This run uses the ASAP7 PDK with modified .lib files. The gates' delay, capacitance and power values were changed, so the results differ from those of the original ASAP7. The other PDK files (.lef, .gds, wire RC) are unchanged.

`config.mk`:
```
export PLATFORM = asap7
export DESIGN_NAME = apb_req_arbiter
export DESIGN_NICKNAME = d
export VERILOG_FILES = /design/src/rtl/apb_req_arbiter.sv
export SDC_FILE = /design/constraint.sdc
export NUM_CORES = 1
export LEC_CHECK = 0
export BC_NLDM_LIB_FILES = /design/modified/asap7sc7p5t_AO_RVT_FF_nldm_211120.lib /design/modified/asap7sc7p5t_INVBUF_RVT_FF_nldm_220122.lib /design/modified/asap7sc7p5t_OA_RVT_FF_nldm_211120.lib /design/modified/asap7sc7p5t_SIMPLE_RVT_FF_nldm_211120.lib /design/modified/asap7sc7p5t_SEQ_RVT_FF_nldm_220123.lib
export BUFFER_PORTS_ARGS = -buffer_cell BUFx3_ASAP7_75t_R
export CAP_MARGIN = 0
export CORE_MARGIN = 1
export CORE_UTILIZATION = 45
export CORNER = BC
export DETAILED_ROUTE_END_ITERATION = 6
export GPL_TIMING_DRIVEN = 0
export PLACE_DENSITY = 0.79
export SYNTH_ARGS = -nofsm -noshare
export SYNTH_HDL_FRONTEND = slang
export SYNTH_SLANG_ARGS = --single-unit
```
`constraint.sdc`:
```
# times in ps, capacitances in fF
create_clock -name clk -period 300 [get_ports clk]
set_clock_uncertainty 20 [all_clocks]
set_input_delay 15 -clock clk [delete_from_list [all_inputs] [get_ports clk]]
set_output_delay 15 -clock clk [all_outputs]
set_load 10 [all_outputs]
```
`src/rtl/apb_req_arbiter.sv`:
```
// rtl/apb_req_arbiter.sv - round-robin arbiter feeding the apb_master request port
//
// Shares apb_master's single valid/ready descriptor port between NREQ
// requesters. The winner's descriptor is registered and held until accepted.
// Zero-length descriptors are acknowledged but never forwarded.
//
// Optional build macro: APB_ARB_TIMEOUT_EN (drop a descriptor stalled for
// TIMEOUT_CYCLES and pulse timeout_err).
//
// Ports:
//   clk, rst          clock, synchronous active-high reset
//   req_valid         per-requester descriptor valid
//   req_ready         one-hot capture pulse back to the requester
//   req_source        packed 8-bit sources, requester i at [8i+7:8i]
//   req_destination   packed 8-bit destinations, requester i at [8i+7:8i]
//   req_length        packed 4-bit lengths, requester i at [4i+3:4i]
//   valid, ready      handshake toward apb_master
//   source, destination, length  registered granted descriptor
//   grant_id          index of the requester whose descriptor is on the output
//   busy              mirrors valid
//   timeout_err       one-cycle pulse on a stall timeout drop
module apb_req_arbiter #(
  parameter int NREQ           = 4,
  parameter int IDW            = 2,
  parameter int TIMEOUT_CYCLES = 64
) (
  input  logic              clk,
  input  logic              rst,
  input  logic [NREQ-1:0]   req_valid,
  output logic [NREQ-1:0]   req_ready,
  input  logic [NREQ*8-1:0] req_source,
  input  logic [NREQ*8-1:0] req_destination,
  input  logic [NREQ*4-1:0] req_length,
  output logic              valid,
  input  logic              ready,
  output logic [7:0]        source,
  output logic [7:0]        destination,
  output logic [3:0]        length,
  output logic [IDW-1:0]    grant_id,
  output logic              busy,
  output logic              timeout_err
);

  localparam logic [0:0] IDLE = 1'b0;
  localparam logic [0:0] HOLD = 1'b1;

  logic [0:0]     state;
  logic [IDW-1:0] last_grant;
  logic [IDW-1:0] win;
  logic           found;
  logic           capture;
  logic           stall_expired;
  logic [7:0]     win_src;
  logic [7:0]     win_dst;
  logic [3:0]     win_len;

  // A new descriptor may be taken when idle, or in the same cycle the held
  // one is accepted. Reset closes the window so no req_ready leaks out.
  assign capture = !rst && ((state == IDLE) || ((state == HOLD) && ready));

  // Round-robin search starting just after the last winner.
  always_comb begin
    found = 1'b0;
    win   = '0;
    for (int k = 1; k <= NREQ; k++) begin
      if (!found && req_valid[(int'(last_grant) + k) % NREQ]) begin
        found = 1'b1;
        win   = IDW'((int'(last_grant) + k) % NREQ);
      end
    end
  end

  always_comb begin
    req_ready = '0;
    if (capture && found) req_ready[win] = 1'b1;
  end

  assign win_src = req_source[8*win +: 8];
  assign win_dst = req_destination[8*win +: 8];
  assign win_len = req_length[4*win +: 4];

  always_ff @(posedge clk) begin
    if (rst) begin
      state       <= IDLE;
      last_grant  <= IDW'(NREQ - 1);
      source      <= '0;
      destination <= '0;
      length      <= '0;
      grant_id    <= '0;
    end else if (capture && found) begin
      last_grant <= win;
      if (win_len != 4'd0) begin
        state       <= HOLD;
        source      <= win_src;
        destination <= win_dst;
        length      <= win_len;
        grant_id    <= win;
      end else begin
        // Zero length: acknowledged to the requester but never forwarded.
        state <= IDLE;
      end
    end else if (capture || stall_expired) begin
      state <= IDLE;
    end
  end

  assign valid = (state == HOLD);
  assign busy  = valid;

`ifdef APB_ARB_TIMEOUT_EN
  localparam int CW = $clog2(TIMEOUT_CYCLES + 1);

  logic [CW-1:0] stall_cnt;
  logic          timeout_q;

  // A ready on the final stall cycle wins over the timeout.
  assign stall_expired = (state == HOLD) && !ready &&
                         (stall_cnt == CW'(TIMEOUT_CYCLES - 1));

  always_ff @(posedge clk) begin
    if (rst) begin
      stall_cnt <= '0;
      timeout_q <= 1'b0;
    end else begin
      timeout_q <= stall_expired;
      // Cleared whenever not stalling, so every HOLD entry starts from zero.
      if ((state != HOLD) || ready) stall_cnt <= '0;
      else                          stall_cnt <= stall_cnt + 1'b1;
    end
  end

  assign timeout_err = timeout_q;
`else
  assign stall_expired = 1'b0;
  // Constant 0; the parameter term only keeps TIMEOUT_CYCLES referenced.
  assign timeout_err   = 1'b0 & (TIMEOUT_CYCLES < 0);
`endif

endmodule

```
`asap7_excerpts/config.mk`:
```
# Excerpt of asap7/config.mk
# A value set with ?= is a default, which the design's own settings replace.
export DONT_USE_CELLS          = *x1p*_ASAP7* *xp*_ASAP7*
export DONT_USE_CELLS          += SDF* ICG*
export PLACE_DENSITY ?= 0.60
export MIN_ROUTING_LAYER       ?= M2
export MIN_CLK_ROUTING_LAYER   ?= M4
export MAX_ROUTING_LAYER       ?= M7
```
`asap7_excerpts/tech.lef`:
```
# Excerpt of asap7/lef/asap7_tech_1x_201209.lef
LAYER M2
  TYPE ROUTING ;
  DIRECTION HORIZONTAL ;
  WIDTH 0.018 ;
  PITCH 0.045 0.036 ;
END M2
LAYER M3
  TYPE ROUTING ;
  DIRECTION VERTICAL ;
  PITCH 0.036 ;
  WIDTH 0.018 ;
END M3
LAYER M4
  TYPE ROUTING ;
  DIRECTION HORIZONTAL ;
  PITCH 0.048 ;
  WIDTH 0.024 ;
END M4
LAYER M5
  TYPE ROUTING ;
  DIRECTION VERTICAL ;
  PITCH 0.048 ;
  WIDTH 0.024 ;
END M5
LAYER M6
  TYPE ROUTING ;
  DIRECTION HORIZONTAL ;
  PITCH 0.064 ;
  WIDTH 0.032 ;
END M6
LAYER M7
  TYPE ROUTING ;
  DIRECTION VERTICAL ;
  PITCH 0.064 ;
  WIDTH 0.032 ;
  TYPE ROUTING ;
  DIRECTION VERTICAL ;
END M7
# Excerpt of asap7/lef/asap7sc7p5t_28_R_1x_220121a.lef
SITE asap7sc7p5t
  CLASS CORE ;
  SIZE 0.054 BY 0.270 ;
END asap7sc7p5t
```
`asap7_excerpts/setRC.tcl`:
```
# Excerpt of asap7/setRC.tcl
# Resistance in kohm and capacitance in fF, per um of wire. Final timing uses extracted values instead.
set_layer_rc -layer M2 -resistance 4.62311E-02 -capacitance 1.84542E-01
set_layer_rc -layer M3 -resistance 3.63251E-02 -capacitance 1.53955E-01
set_layer_rc -layer M4 -resistance 2.03083E-02 -capacitance 1.89434E-01
set_layer_rc -layer M5 -resistance 1.93005E-02 -capacitance 1.71593E-01
set_layer_rc -layer M6 -resistance 1.18619E-02 -capacitance 1.76146E-01
set_layer_rc -layer M7 -resistance 1.25311E-02 -capacitance 1.47030E-01
set_wire_rc -signal -resistance 3.23151E-02 -capacitance 1.73323E-01
set_wire_rc -clock -resistance 5.13971E-02 -capacitance 1.44549E-01
```
`asap7_excerpts/modified/cells.lib`:
```
/* modified .lib (not the original values) */
/* Excerpt of the modified library that the flow read. It holds, for a selection of cell families,
   the type with the most total area after synthesis. It also covers part of the worst setup path
   after layout. Delay tables are given for some arcs of that path, cut to the rows and columns near
   its slews and loads. Of an arc's conditions, only those that set its delay on the path are kept.
   The other tables are samples, cut to their first index points. Units and nominal conditions, the
   same in each file, are given once. Other cells, attributes and tables are omitted. */
/* /design/modified/asap7sc7p5t_AO_RVT_FF_nldm_211120.lib (modified) */
library (asap7sc7p5t_AO_RVT_FF_nldm_211120) {
  delay_model : table_lookup;
  capacitive_load_unit (1,ff);
  leakage_power_unit : "1pW";
  time_unit : "1ps";
  voltage_unit : "1V";
  nom_voltage : 0.77;
  lu_table_template (delay_template_7x7_x1) {
    variable_1 : input_net_transition;
    variable_2 : total_output_net_capacitance;
  }
  power_lut_template (power_template_7x7_x1) {
    variable_1 : input_transition_time;
    variable_2 : total_output_net_capacitance;
  }
  cell (AO21x2_ASAP7_75t_R) {
    area : 0.10206;
    pin (Y) {
      direction : output;
      function : "(A1 * A2) + (B)";
      max_capacitance : 92.16;
      timing () {
        related_pin : "A1";
        timing_sense : positive_unate;
        timing_type : combinational;
        cell_rise (delay_template_7x7_x1) {
          index_1 ("10, 20");
          index_2 ("1.44, 2.88, 5.76");
          values ( \
            "20.8386, 24.1536, 29.8588", \
            "23.1235, 26.4321, 32.1393" \
          );
        }
      }
    }
    pin (A1) {
      direction : input;
      capacitance : 0.483315;
      rise_capacitance : 0.483315;
      fall_capacitance : 0.478067;
    }
    pin (A2) {
      direction : input;
      capacitance : 0.495735;
      rise_capacitance : 0.495676;
      fall_capacitance : 0.495735;
    }
    pin (B) {
      direction : input;
      capacitance : 0.495933;
      rise_capacitance : 0.49032;
      fall_capacitance : 0.495933;
    }
  }
  cell (AO221x1_ASAP7_75t_R) {
    area : 0.1458;
    pin (Y) {
      direction : output;
      function : "(A1 * A2) + (B1 * B2) + (C)";
      max_capacitance : 46.08;
      timing () {
        related_pin : "A2";
        timing_sense : positive_unate;
        timing_type : combinational;
        when : "(A1 * B1 * !B2 * !C)";
        cell_fall (delay_template_7x7_x1) {
          index_1 ("5, 10");
          index_2 ("0.72, 1.44, 2.88");
          values ( \
            "27.6322, 30.9837, 36.5696", \
            "28.9995, 32.3702, 37.9516" \
          );
        }
      }
    }
    pin (A1) {
      direction : input;
      capacitance : 0.40903;
      rise_capacitance : 0.403166;
      fall_capacitance : 0.40903;
    }
    pin (A2) {
      direction : input;
      capacitance : 0.382365;
      rise_capacitance : 0.380147;
      fall_capacitance : 0.382365;
    }
    pin (B1) {
      direction : input;
      capacitance : 0.444939;
      rise_capacitance : 0.444928;
      fall_capacitance : 0.444939;
    }
    pin (B2) {
      direction : input;
      capacitance : 0.419317;
      rise_capacitance : 0.419317;
      fall_capacitance : 0.415359;
    }
    pin (C) {
      direction : input;
      capacitance : 0.416841;
      rise_capacitance : 0.410817;
      fall_capacitance : 0.416841;
    }
  }
  cell (AO22x2_ASAP7_75t_R) {
    area : 0.1458;
    pin (Y) {
      direction : output;
      function : "(A1 * A2) + (B1 * B2)";
      max_capacitance : 92.16;
      timing () {
        related_pin : "A1";
        timing_sense : positive_unate;
        timing_type : combinational;
        when : "(A2 * !B1 * B2)";
        cell_fall (delay_template_7x7_x1) {
          index_1 ("5, 10, 20, 40");
          index_2 ("1.44, 2.88, 5.76, 11.52");
          values ( \
            "25.21, 28.5177, 33.9801, 43.4948", \
            "26.8355, 30.1447, 35.6129, 45.1643", \
            "29.9822, 33.2747, 38.6483, 48.183", \
            "35.1884, 38.5743, 44.0764, 53.6985" \
          );
        }
      }
    }
    pin (A1) {
      direction : input;
      capacitance : 0.446709;
      rise_capacitance : 0.446709;
      fall_capacitance : 0.446431;
    }
    pin (A2) {
      direction : input;
      capacitance : 0.485506;
      rise_capacitance : 0.479705;
      fall_capacitance : 0.485506;
    }
    pin (B1) {
      direction : input;
      capacitance : 0.475317;
      rise_capacitance : 0.475317;
      fall_capacitance : 0.469433;
    }
    pin (B2) {
      direction : input;
      capacitance : 0.506037;
      rise_capacitance : 0.506037;
      fall_capacitance : 0.506009;
    }
  }
  cell (AOI21x1_ASAP7_75t_R) {
    area : 0.11664;
    leakage_power () {
      value : 117.957;
    }
    pin (Y) {
      direction : output;
      function : "(!A1 * !B) + (!A2 * !B)";
      max_capacitance : 23.04;
      internal_power () {
        related_pin : "B";
        when : "(!A1 * !A2)";
        rise_power (power_template_7x7_x1) {
          index_1 ("5, 10, 20");
          index_2 ("0.36, 0.72, 1.44");
          values ( \
            "0.38976, 0.395498, 0.401462", \
            "0.383201, 0.386384, 0.392", \
            "0.388295, 0.389434, 0.391477" \
          );
        }
      }
    }
    pin (A1) {
      direction : input;
      capacitance : 0.967036;
      rise_capacitance : 0.954158;
      fall_capacitance : 0.967036;
    }
    pin (A2) {
      direction : input;
      capacitance : 0.850021;
      rise_capacitance : 0.849295;
      fall_capacitance : 0.850021;
    }
    pin (B) {
      direction : input;
      capacitance : 0.968464;
      rise_capacitance : 0.968464;
      fall_capacitance : 0.966521;
    }
  }
}
/* /design/modified/asap7sc7p5t_INVBUF_RVT_FF_nldm_220122.lib (modified) */
library (asap7sc7p5t_INVBUF_RVT_FF_nldm_211120) {
  lu_table_template (delay_template_7x7_x1) {
    variable_1 : input_net_transition;
    variable_2 : total_output_net_capacitance;
  }
  cell (BUFx2_ASAP7_75t_R) {
    area : 0.0729;
    leakage_power () {
      value : 140.905;
    }
    pin (Y) {
      direction : output;
      function : "A";
      max_capacitance : 92.16;
    }
    pin (A) {
      direction : input;
      capacitance : 0.450093;
      rise_capacitance : 0.450093;
      fall_capacitance : 0.449831;
    }
  }
  cell (BUFx3_ASAP7_75t_R) {
    area : 0.08748;
    pin (Y) {
      direction : output;
      function : "A";
      max_capacitance : 92.16;
      timing () {
        related_pin : "A";
        timing_sense : positive_unate;
        timing_type : combinational;
        cell_rise (delay_template_7x7_x1) {
          index_1 ("40, 80");
          index_2 ("2.88, 5.76");
          values ( \
            "21.9736, 25.0229", \
            "26.8922, 30.0237" \
          );
        }
      }
    }
    pin (A) {
      direction : input;
      capacitance : 0.54094;
      rise_capacitance : 0.540825;
      fall_capacitance : 0.54094;
    }
  }
  cell (INVx1_ASAP7_75t_R) {
    area : 0.04374;
    leakage_power () {
      value : 48.5981;
    }
    pin (Y) {
      direction : output;
      function : "!A";
      max_capacitance : 46.08;
      timing () {
        related_pin : "A";
        timing_sense : negative_unate;
        timing_type : combinational;
        cell_rise (delay_template_7x7_x1) {
          index_1 ("5, 10, 20");
          index_2 ("0.72, 1.44");
          values ( \
            "7.97949, 11.0136", \
            "10.2503, 13.5972", \
            "13.4638, 17.9096" \
          );
        }
      }
    }
    pin (A) {
      direction : input;
      capacitance : 0.74525;
      rise_capacitance : 0.745209;
      fall_capacitance : 0.74525;
    }
  }
}
/* /design/modified/asap7sc7p5t_OA_RVT_FF_nldm_211120.lib (modified) */
library (asap7sc7p5t_OA_RVT_FF_nldm_211120) {
  lu_table_template (delay_template_7x7_x1) {
    variable_1 : input_net_transition;
    variable_2 : total_output_net_capacitance;
  }
  power_lut_template (power_template_7x7_x1) {
    variable_1 : input_transition_time;
    variable_2 : total_output_net_capacitance;
  }
  cell (OA211x2_ASAP7_75t_R) {
    area : 0.11664;
    leakage_power () {
      value : 138.436;
    }
    pin (Y) {
      direction : output;
      function : "(A1 * B * C) + (A2 * B * C)";
      max_capacitance : 92.16;
      internal_power () {
        related_pin : "C";
        when : "(!A1 * A2 * B)";
        rise_power (power_template_7x7_x1) {
          index_1 ("5, 10");
          index_2 ("1.44, 2.88");
          values ( \
            "0.362807, 0.372291", \
            "0.359442, 0.368606" \
          );
        }
      }
    }
    pin (A1) {
      direction : input;
      capacitance : 0.459991;
      rise_capacitance : 0.456143;
      fall_capacitance : 0.459991;
    }
    pin (A2) {
      direction : input;
      capacitance : 0.484856;
      rise_capacitance : 0.484557;
      fall_capacitance : 0.484856;
    }
    pin (B) {
      direction : input;
      capacitance : 0.371464;
      rise_capacitance : 0.371464;
      fall_capacitance : 0.365747;
    }
    pin (C) {
      direction : input;
      capacitance : 0.380172;
      rise_capacitance : 0.380172;
      fall_capacitance : 0.373271;
    }
  }
  cell (OAI21x1_ASAP7_75t_R) {
    area : 0.11664;
    pin (Y) {
      direction : output;
      function : "(!A1 * !A2) + (!B)";
      max_capacitance : 46.08;
      timing () {
        related_pin : "A2";
        timing_sense : negative_unate;
        timing_type : combinational;
        cell_rise (delay_template_7x7_x1) {
          index_1 ("5, 10, 20");
          index_2 ("1.44, 2.88, 5.76");
          values ( \
            "11.0205, 15.3052, 23.81", \
            "12.4137, 16.7175, 25.2346", \
            "14.8454, 19.4982, 28.0573" \
          );
        }
      }
    }
    pin (A1) {
      direction : input;
      capacitance : 1.05333;
      rise_capacitance : 1.05333;
      fall_capacitance : 1.04118;
    }
    pin (A2) {
      direction : input;
      capacitance : 0.917082;
      rise_capacitance : 0.915968;
      fall_capacitance : 0.917082;
    }
    pin (B) {
      direction : input;
      capacitance : 1.17206;
      rise_capacitance : 1.17153;
      fall_capacitance : 1.17206;
    }
  }
}
/* /design/modified/asap7sc7p5t_SIMPLE_RVT_FF_nldm_211120.lib (modified) */
library (asap7sc7p5t_SIMPLE_RVT_FF_nldm_250407) {
  lu_table_template (delay_template_7x7) {
    variable_1 : input_net_transition;
    variable_2 : total_output_net_capacitance;
  }
  cell (AND2x2_ASAP7_75t_R) {
    area : 0.08748;
    cell_leakage_power : 128.859;
    leakage_power () {
      value : 128.859;
    }
    pin (Y) {
      direction : output;
      function : "(A * B)";
      max_capacitance : 92.16;
      timing () {
        related_pin : "A";
        timing_sense : positive_unate;
        timing_type : combinational;
        cell_rise (delay_template_7x7) {
          index_1 ("5, 10, 20");
          index_2 ("1.44, 2.88");
          values ( \
            "18.1782, 21.2908", \
            "19.3915, 22.5012", \
            "21.5569, 24.6831" \
          );
        }
      }
    }
    pin (A) {
      direction : input;
      capacitance : 0.508974;
      rise_capacitance : 0.508974;
      fall_capacitance : 0.498812;
    }
    pin (B) {
      direction : input;
      capacitance : 0.51931;
      rise_capacitance : 0.518525;
      fall_capacitance : 0.51931;
    }
  }
  cell (NAND2x1_ASAP7_75t_R) {
    area : 0.08748;
    cell_leakage_power : 116.836;
    leakage_power () {
      value : 116.836;
    }
    pin (Y) {
      direction : output;
      function : "(!A) + (!B)";
      max_capacitance : 46.08;
      timing () {
        related_pin : "A";
        timing_sense : negative_unate;
        timing_type : combinational;
        cell_rise (delay_template_7x7) {
          index_1 ("5, 10");
          index_2 ("0.72, 1.44");
          values ( \
            "10.4692, 13.1722", \
            "12.6819, 15.4011" \
          );
        }
      }
    }
    pin (A) {
      direction : input;
      capacitance : 1.06819;
      rise_capacitance : 1.06819;
      fall_capacitance : 1.03486;
    }
    pin (B) {
      direction : input;
      capacitance : 1.06974;
      rise_capacitance : 1.06815;
      fall_capacitance : 1.06974;
    }
  }
  cell (NOR2x1_ASAP7_75t_R) {
    area : 0.08748;
    cell_leakage_power : 38.0745;
    leakage_power () {
      value : 38.0745;
    }
    pin (Y) {
      direction : output;
      function : "(!A * !B)";
      max_capacitance : 46.08;
      timing () {
        related_pin : "A";
        timing_sense : negative_unate;
        timing_type : combinational;
        cell_rise (delay_template_7x7) {
          index_1 ("5, 10");
          index_2 ("0.72, 1.44, 2.88");
          values ( \
            "9.26698, 11.8471, 16.8934", \
            "10.9315, 13.594, 18.6655" \
          );
        }
      }
    }
    pin (A) {
      direction : input;
      capacitance : 1.15481;
      rise_capacitance : 1.11592;
      fall_capacitance : 1.15481;
    }
    pin (B) {
      direction : input;
      capacitance : 1.17044;
      rise_capacitance : 1.17044;
      fall_capacitance : 1.16836;
    }
  }
  cell (OR2x2_ASAP7_75t_R) {
    area : 0.08748;
    cell_leakage_power : 95.0511;
    leakage_power () {
      value : 95.0511;
    }
    pin (Y) {
      direction : output;
      function : "(A) + (B)";
      max_capacitance : 92.16;
      timing () {
        related_pin : "A";
        timing_sense : positive_unate;
        timing_type : combinational;
        cell_rise (delay_template_7x7) {
          index_1 ("5, 10, 20");
          index_2 ("1.44, 2.88");
          values ( \
            "19.283, 22.4627", \
            "21.3899, 24.5614", \
            "25.361, 28.5323" \
          );
        }
      }
    }
    pin (A) {
      direction : input;
      capacitance : 0.562637;
      rise_capacitance : 0.550281;
      fall_capacitance : 0.562637;
    }
    pin (B) {
      direction : input;
      capacitance : 0.560601;
      rise_capacitance : 0.560601;
      fall_capacitance : 0.560042;
    }
  }
  cell (TIELOx1_ASAP7_75t_R) {
    area : 0.04374;
    cell_leakage_power : 2.33999;
    leakage_power () {
      value : 2.33999;
    }
    pin (L) {
      direction : output;
      function : "0";
    }
  }
}
/* /design/modified/asap7sc7p5t_SEQ_RVT_FF_nldm_220123.lib (modified) */
library (asap7sc7p5t_SEQ_RVT_FF_nldm_220123) {
  lu_table_template (delay_template_7x7) {
    variable_1 : input_net_transition;
    variable_2 : total_output_net_capacitance;
  }
  power_lut_template (passive_power_template_7x1) {
    variable_1 : input_transition_time;
  }
  cell (DFFHQNx1_ASAP7_75t_R) {
    area : 0.2916;
    leakage_power () {
      value : 140.149;
    }
    pin (QN) {
      direction : output;
      function : "IQN";
      max_capacitance : 46.08;
    }
    pin (CLK) {
      direction : input;
      capacitance : 0.401948;
      rise_capacitance : 0.398436;
      fall_capacitance : 0.401948;
      internal_power () {
        when : "(!D * !QN)";
        fall_power (passive_power_template_7x1) {
          index_1 ("5, 10, 20");
          values ( \
            "1.00002, 0.991943, 0.984759" \
          );
        }
      }
    }
    pin (D) {
      direction : input;
      capacitance : 0.478439;
      rise_capacitance : 0.478439;
      fall_capacitance : 0.476827;
    }
    ff (IQN,IQNN) {
      clocked_on : "CLK";
      next_state : "!D";
    }
  }
  cell (DFFHQNx2_ASAP7_75t_R) {
    area : 0.30618;
    pin (QN) {
      direction : output;
      function : "IQN";
      max_capacitance : 92.16;
      timing () {
        related_pin : "CLK";
        timing_sense : non_unate;
        timing_type : rising_edge;
        cell_fall (delay_template_7x7) {
          index_1 ("10, 20, 40, 80");
          index_2 ("1.44, 2.88, 5.76");
          values ( \
            "53.8899, 59.1985, 67.6796", \
            "57.4444, 62.752, 71.2322", \
            "62.5862, 67.8895, 76.3645", \
            "69.3087, 74.6175, 83.1047" \
          );
        }
      }
    }
    pin (CLK) {
      direction : input;
      capacitance : 0.401908;
      rise_capacitance : 0.39841;
      fall_capacitance : 0.401908;
    }
    pin (D) {
      direction : input;
      capacitance : 0.478596;
      rise_capacitance : 0.478596;
      fall_capacitance : 0.476963;
    }
    ff (IQN,IQNN) {
      clocked_on : "CLK";
      next_state : "!D";
    }
  }
}
```
# results with the modified .lib
Use of the excerpt's cells after synthesis
instances and area
  library cell      number  area (um^2)
  DFFHQNx1          25      7.290
  OA211x2           51      5.949
  AOI21x1           34      3.966
  NOR2x1            23      2.012
  BUFx2             24      1.750
  AND2x2            15      1.312
  AO221x1           8       1.166
  INVx1             26      1.137
  AO21x2            9       0.919
  BUFx3             4       0.350
  OAI21x1           2       0.233
  OR2x2             2       0.175
  AO22x2            1       0.146
  NAND2x1           1       0.087
  TIELOx1           1       0.044
  other types (14)  53      7.013
  total             279     33.549

Slew, load and delay along the final worst setup path
Extracted parasitics: loads include the wires, and delays are computed at the effective capacitance, not at the whole load.

start of the path
  path kind = flip-flop to flip-flop
  launch clock arrival = 35.3 ps

arcs
  library cell  pins       edge in and out  wire delay to the input (ps)  slew at the input (ps)  fanout  output load (fF)  arc delay (ps)  arrival at the output (ps)
  DFFHQNx2      CLK to QN  rise to fall     0.0                           26.4                    4       3.42              65.7            101.0
  BUFx3         A to Y     fall to fall     0.3                           29.8                    2       1.68              20.1            121.5
  AOI221x1      C to Y     fall to rise     0.2                           7.4                     4       3.69              27.5            149.2
  OAI21x1       A1 to Y    rise to fall     0.5                           51.4                    2       2.22              16.7            166.4
  BUFx6f        A to Y     fall to fall     0.1                           22.6                    5       2.80              17.6            184.0
  AO221x1       A2 to Y    fall to fall     0.3                           6.6                     2       1.33              30.9            215.2
  AO22x2        A1 to Y    fall to fall     0.1                           15.6                    3       3.00              32.0            247.4
  OAI21x1       A2 to Y    fall to rise     0.3                           16.3                    7       5.63              26.4            274.1
  BUFx3         A to Y     rise to rise     0.2                           45.5                    5       3.57              23.3            297.6
  AO21x2        A1 to Y    rise to rise     0.3                           12.0                    1       0.56              19.3            317.2

end of the path
  data arrival time = 317.2 ps
  required time = 308.3 ps
  setup slack = -8.9 ps

# results with the modified .lib
==> results.md <==
* Port bufs at 111
* DRT Pass-1 Iters at 4
* Type of the worst min-delay path: in2reg
* Commonest non-fill, non-tap cell in the layout: BUFx3
* Main synth FF type: DFFHQNx1
* Hold Violations, Final at 0
* WS Path Type: reg2reg
* Slew Limit Fails at 0
* Top cell type's share of synthesized area at 21.7%
* Synthesized instance count at 279
* Crit-path cells: BUFx3 > AOI221x1 > OAI21x1 > BUFx6f > AO221x1 > AO22x2 > OAI21x1 > BUFx3 > AO21x2
* Worst vdd ir at 4.96 mV
* Vias in the first global route at 3057
* Crit-path max cell delay at 66 ps
* DP Worst Slack at -34.4 ps
* Vias/cell at 6.70
* Failing checks: negative setup slack
* Area of the core at 71.9 µm²
* Critical Path RT at 308 ps
* GP Congestion at 0.528
* M4 Routed Length at 102 µm
* Clock root cell: BUFx2
* IO Count at 116
* DP HPWL at 727 µm
* Synth Area per Inst at 0.120 µm²
* Flip-flop and latch count after synthesis at 25
* Leakage Power at 39.1 nW
* Drc violations at 0
* Fmax at 3.24 GHz
* Setup slack after layout at -8.89 ps
* Synthesis Warnings at 1
* Final instance area at 47.4 µm²
* Commonest cells after routing, fill and taps aside: BUFx3 (126), OA211x2 (51), AOI21x1 (34), INVx1 (26), BUFx2 (26)
* Setup crit start kind: flop
* Die width at 10.6 µm
* Crit end category: flop
* Arrival @ worst endpoint at 317 ps
* Global route overflow at 0
* CP max stage cell: DFFHQNx2
* Cell Rows at 31
* Yosys cell types at 29
* Period Utilization, post-route at 103%
* Largest area contributor in the netlist: DFFHQNx1
* Nets at 499
* Number of inserted diodes at 0
* Syn Std Cell Area at 33.5 µm²
* Final setup viols at 23
* Post-route ant nets at 0
* Die H at 10.6 µm
* Wire length on M3 at 383 µm
* Ys async rst share at 0%
* Total power at 0.000939 W
* Tmin final at 309 ps
* CTS Sinks at 25
* Cts bufs inserted at 3
* Gr usage total at 9.31%
* Max Cap Viol at 0
* Synth-to-Final Area Change at 41.2%
* M2 Routed Length at 303 µm
* CP max FO at 7
* Outcome: finished with violations
* Synthesized Nets at 366
* Largest net degree at the start of global routing at 14
* H-tree depth at 1
* DR WL/cell at 1.86 µm
* RSZ-0062 raised after global routing: yes
* Global-route wire length before repair at 1360 µm
* DP Area at 45.3 µm²
* Slew Limit Headroom at 81.8%
* Clock-pin slew on the worst setup and hold paths at 26 ps
* Slew @ Worst Pin at 58.3 ps
* CTS tree: built
* Vias at 3168
* Main area contributors after synthesis: DFFHQNx1 (22%), OA211x2 (18%), AOI21x1 (12%)
* Die footprint at 113 µm²
* Initial DRC Count at 107
* Util after Layout at 65.9%
* # fillers at 420
* Initial Util at 46.7%
* Sequential-to-total area share from yosys stat at 21.7%
* Worst-Skew Late Latency at 35 ps
* Share of layout cells above drive strength 1 at 61.6%
* Post-Route WL at 881 µm
* Clock buffer depth at 2
* PD cells at 19800 nW/µm²
-- layer usage --
| metal | global-route usage (%) | vias to the layer above |
|---|---|---|
| M7 | 0 | - |
| M6 | 0 | 0 |
| M5 | 5.33 | 2 |
| M4 | 4.00 | 77 |
| M3 | 17.1 | 204 |
| M2 | 19.4 | 1606 |
| M1 | - | 1279 |
-- power by group --
| group | internal [W] | switching, W | total [W] | leakage [nW] |
|---|---|---|---|---|
| Combinational | 0.000349 | 0.000270 | 0.000619 | 35.1 |
| Sequential | 0.000240 | 0.0000224 | 0.000263 | 3.69 |
| Clock | 0.0000268 | 0.0000307 | 0.0000575 | 0.282 |
| Total | 0.000616 | 0.000323 | 0.000939 | 39.1 |
-- registers in the layout (all words and copies together) (netlist names) --
signal	count
source	8
grant_id	2
destination	8
length	4
busy	1
last_grant	2
-- cells in the mapped netlist (2+ instances only) --
cell	n
INVx1	26
BUFx4f	3
AO21x1	11
AOI22x1	2
BUFx6f	6
AOI21x1	34
OA211x2	51
OR2x2	2
AOI211x1	17
BUFx3	4
AO21x2	9
AND2x2	15
OAI21x1	2
BUFx2	24
AND3x1	6
AO221x1	8
DFFHQNx1	25
NOR2x1	23
-- per-stage QoR --
| stage | TNS, ps | std cells | hold WS [ps] |
|---|---|---|---|
| CTS | -147 | 472 | 2.51 |
| detailed placement | -714 | 452 | 20.3 |
| finish | -139 | 473 | 2.46 |
| global route | -436 | 473 | 3.08 |
| floorplan | -192 | 279 | 7.92 |
| global placement | -684 | 452 | 20.0 |
-- final cells by class --
| cell class | instances | area [µm²] | share of cell area [%] |
|---|---|---|---|
| flip-flops and latches | 25 | 7.30 | 15.4 |
| well taps | 62 | 1.81 | 3.82 |
| inverters | 26 | 1.14 | 2.40 |
| clock buffers | 4 | 0.292 | 0.616 |
| tie cells | 1 | 0.0437 | 0.0924 |
| multi-input cells | 191 | 22.0 | 46.4 |
| repair buffers | 131 | 11.5 | 24.4 |
| plain buffers | 33 | 3.27 | 6.90 |
-- worst max-delay path, delay by kind of cell (launching register included) --
kind                   cells  cell delay [ps]
AO/OA/AOI/OAI              6              153
flip-flops                 1               66
buffers and inverters      3               61
-- cell families after synthesis --
group,synth area share (%)
AO/OA/AOI/OAI,51.2
buffers and inverters,13.3
AND/OR/NAND/NOR,13.6
flip-flops,21.7
other,0.130
-- worst paths after layout --
check	slack, ps	startpoint	cells after the start	end
min	2	rst	4	length[0]
max	-9	last_grant[1]	9	destination[7]
min reg2reg	34	grant_id[0]	1	grant_id[0]
max reg2reg	-9	last_grant[1]	9	destination[7]
-- timing repair --
action / CTS / global route
pin swaps: 18 / 12
endpoints found under the setup margin: 27 / 27
setup buffers: 12 / 2
hold buffers: 4 / 0
hold endpoints to repair: 6 / 0
gates cloned: 1 / 2
resized for setup: 9 / 11
Note: power is estimated with default switching activity, not from simulation.
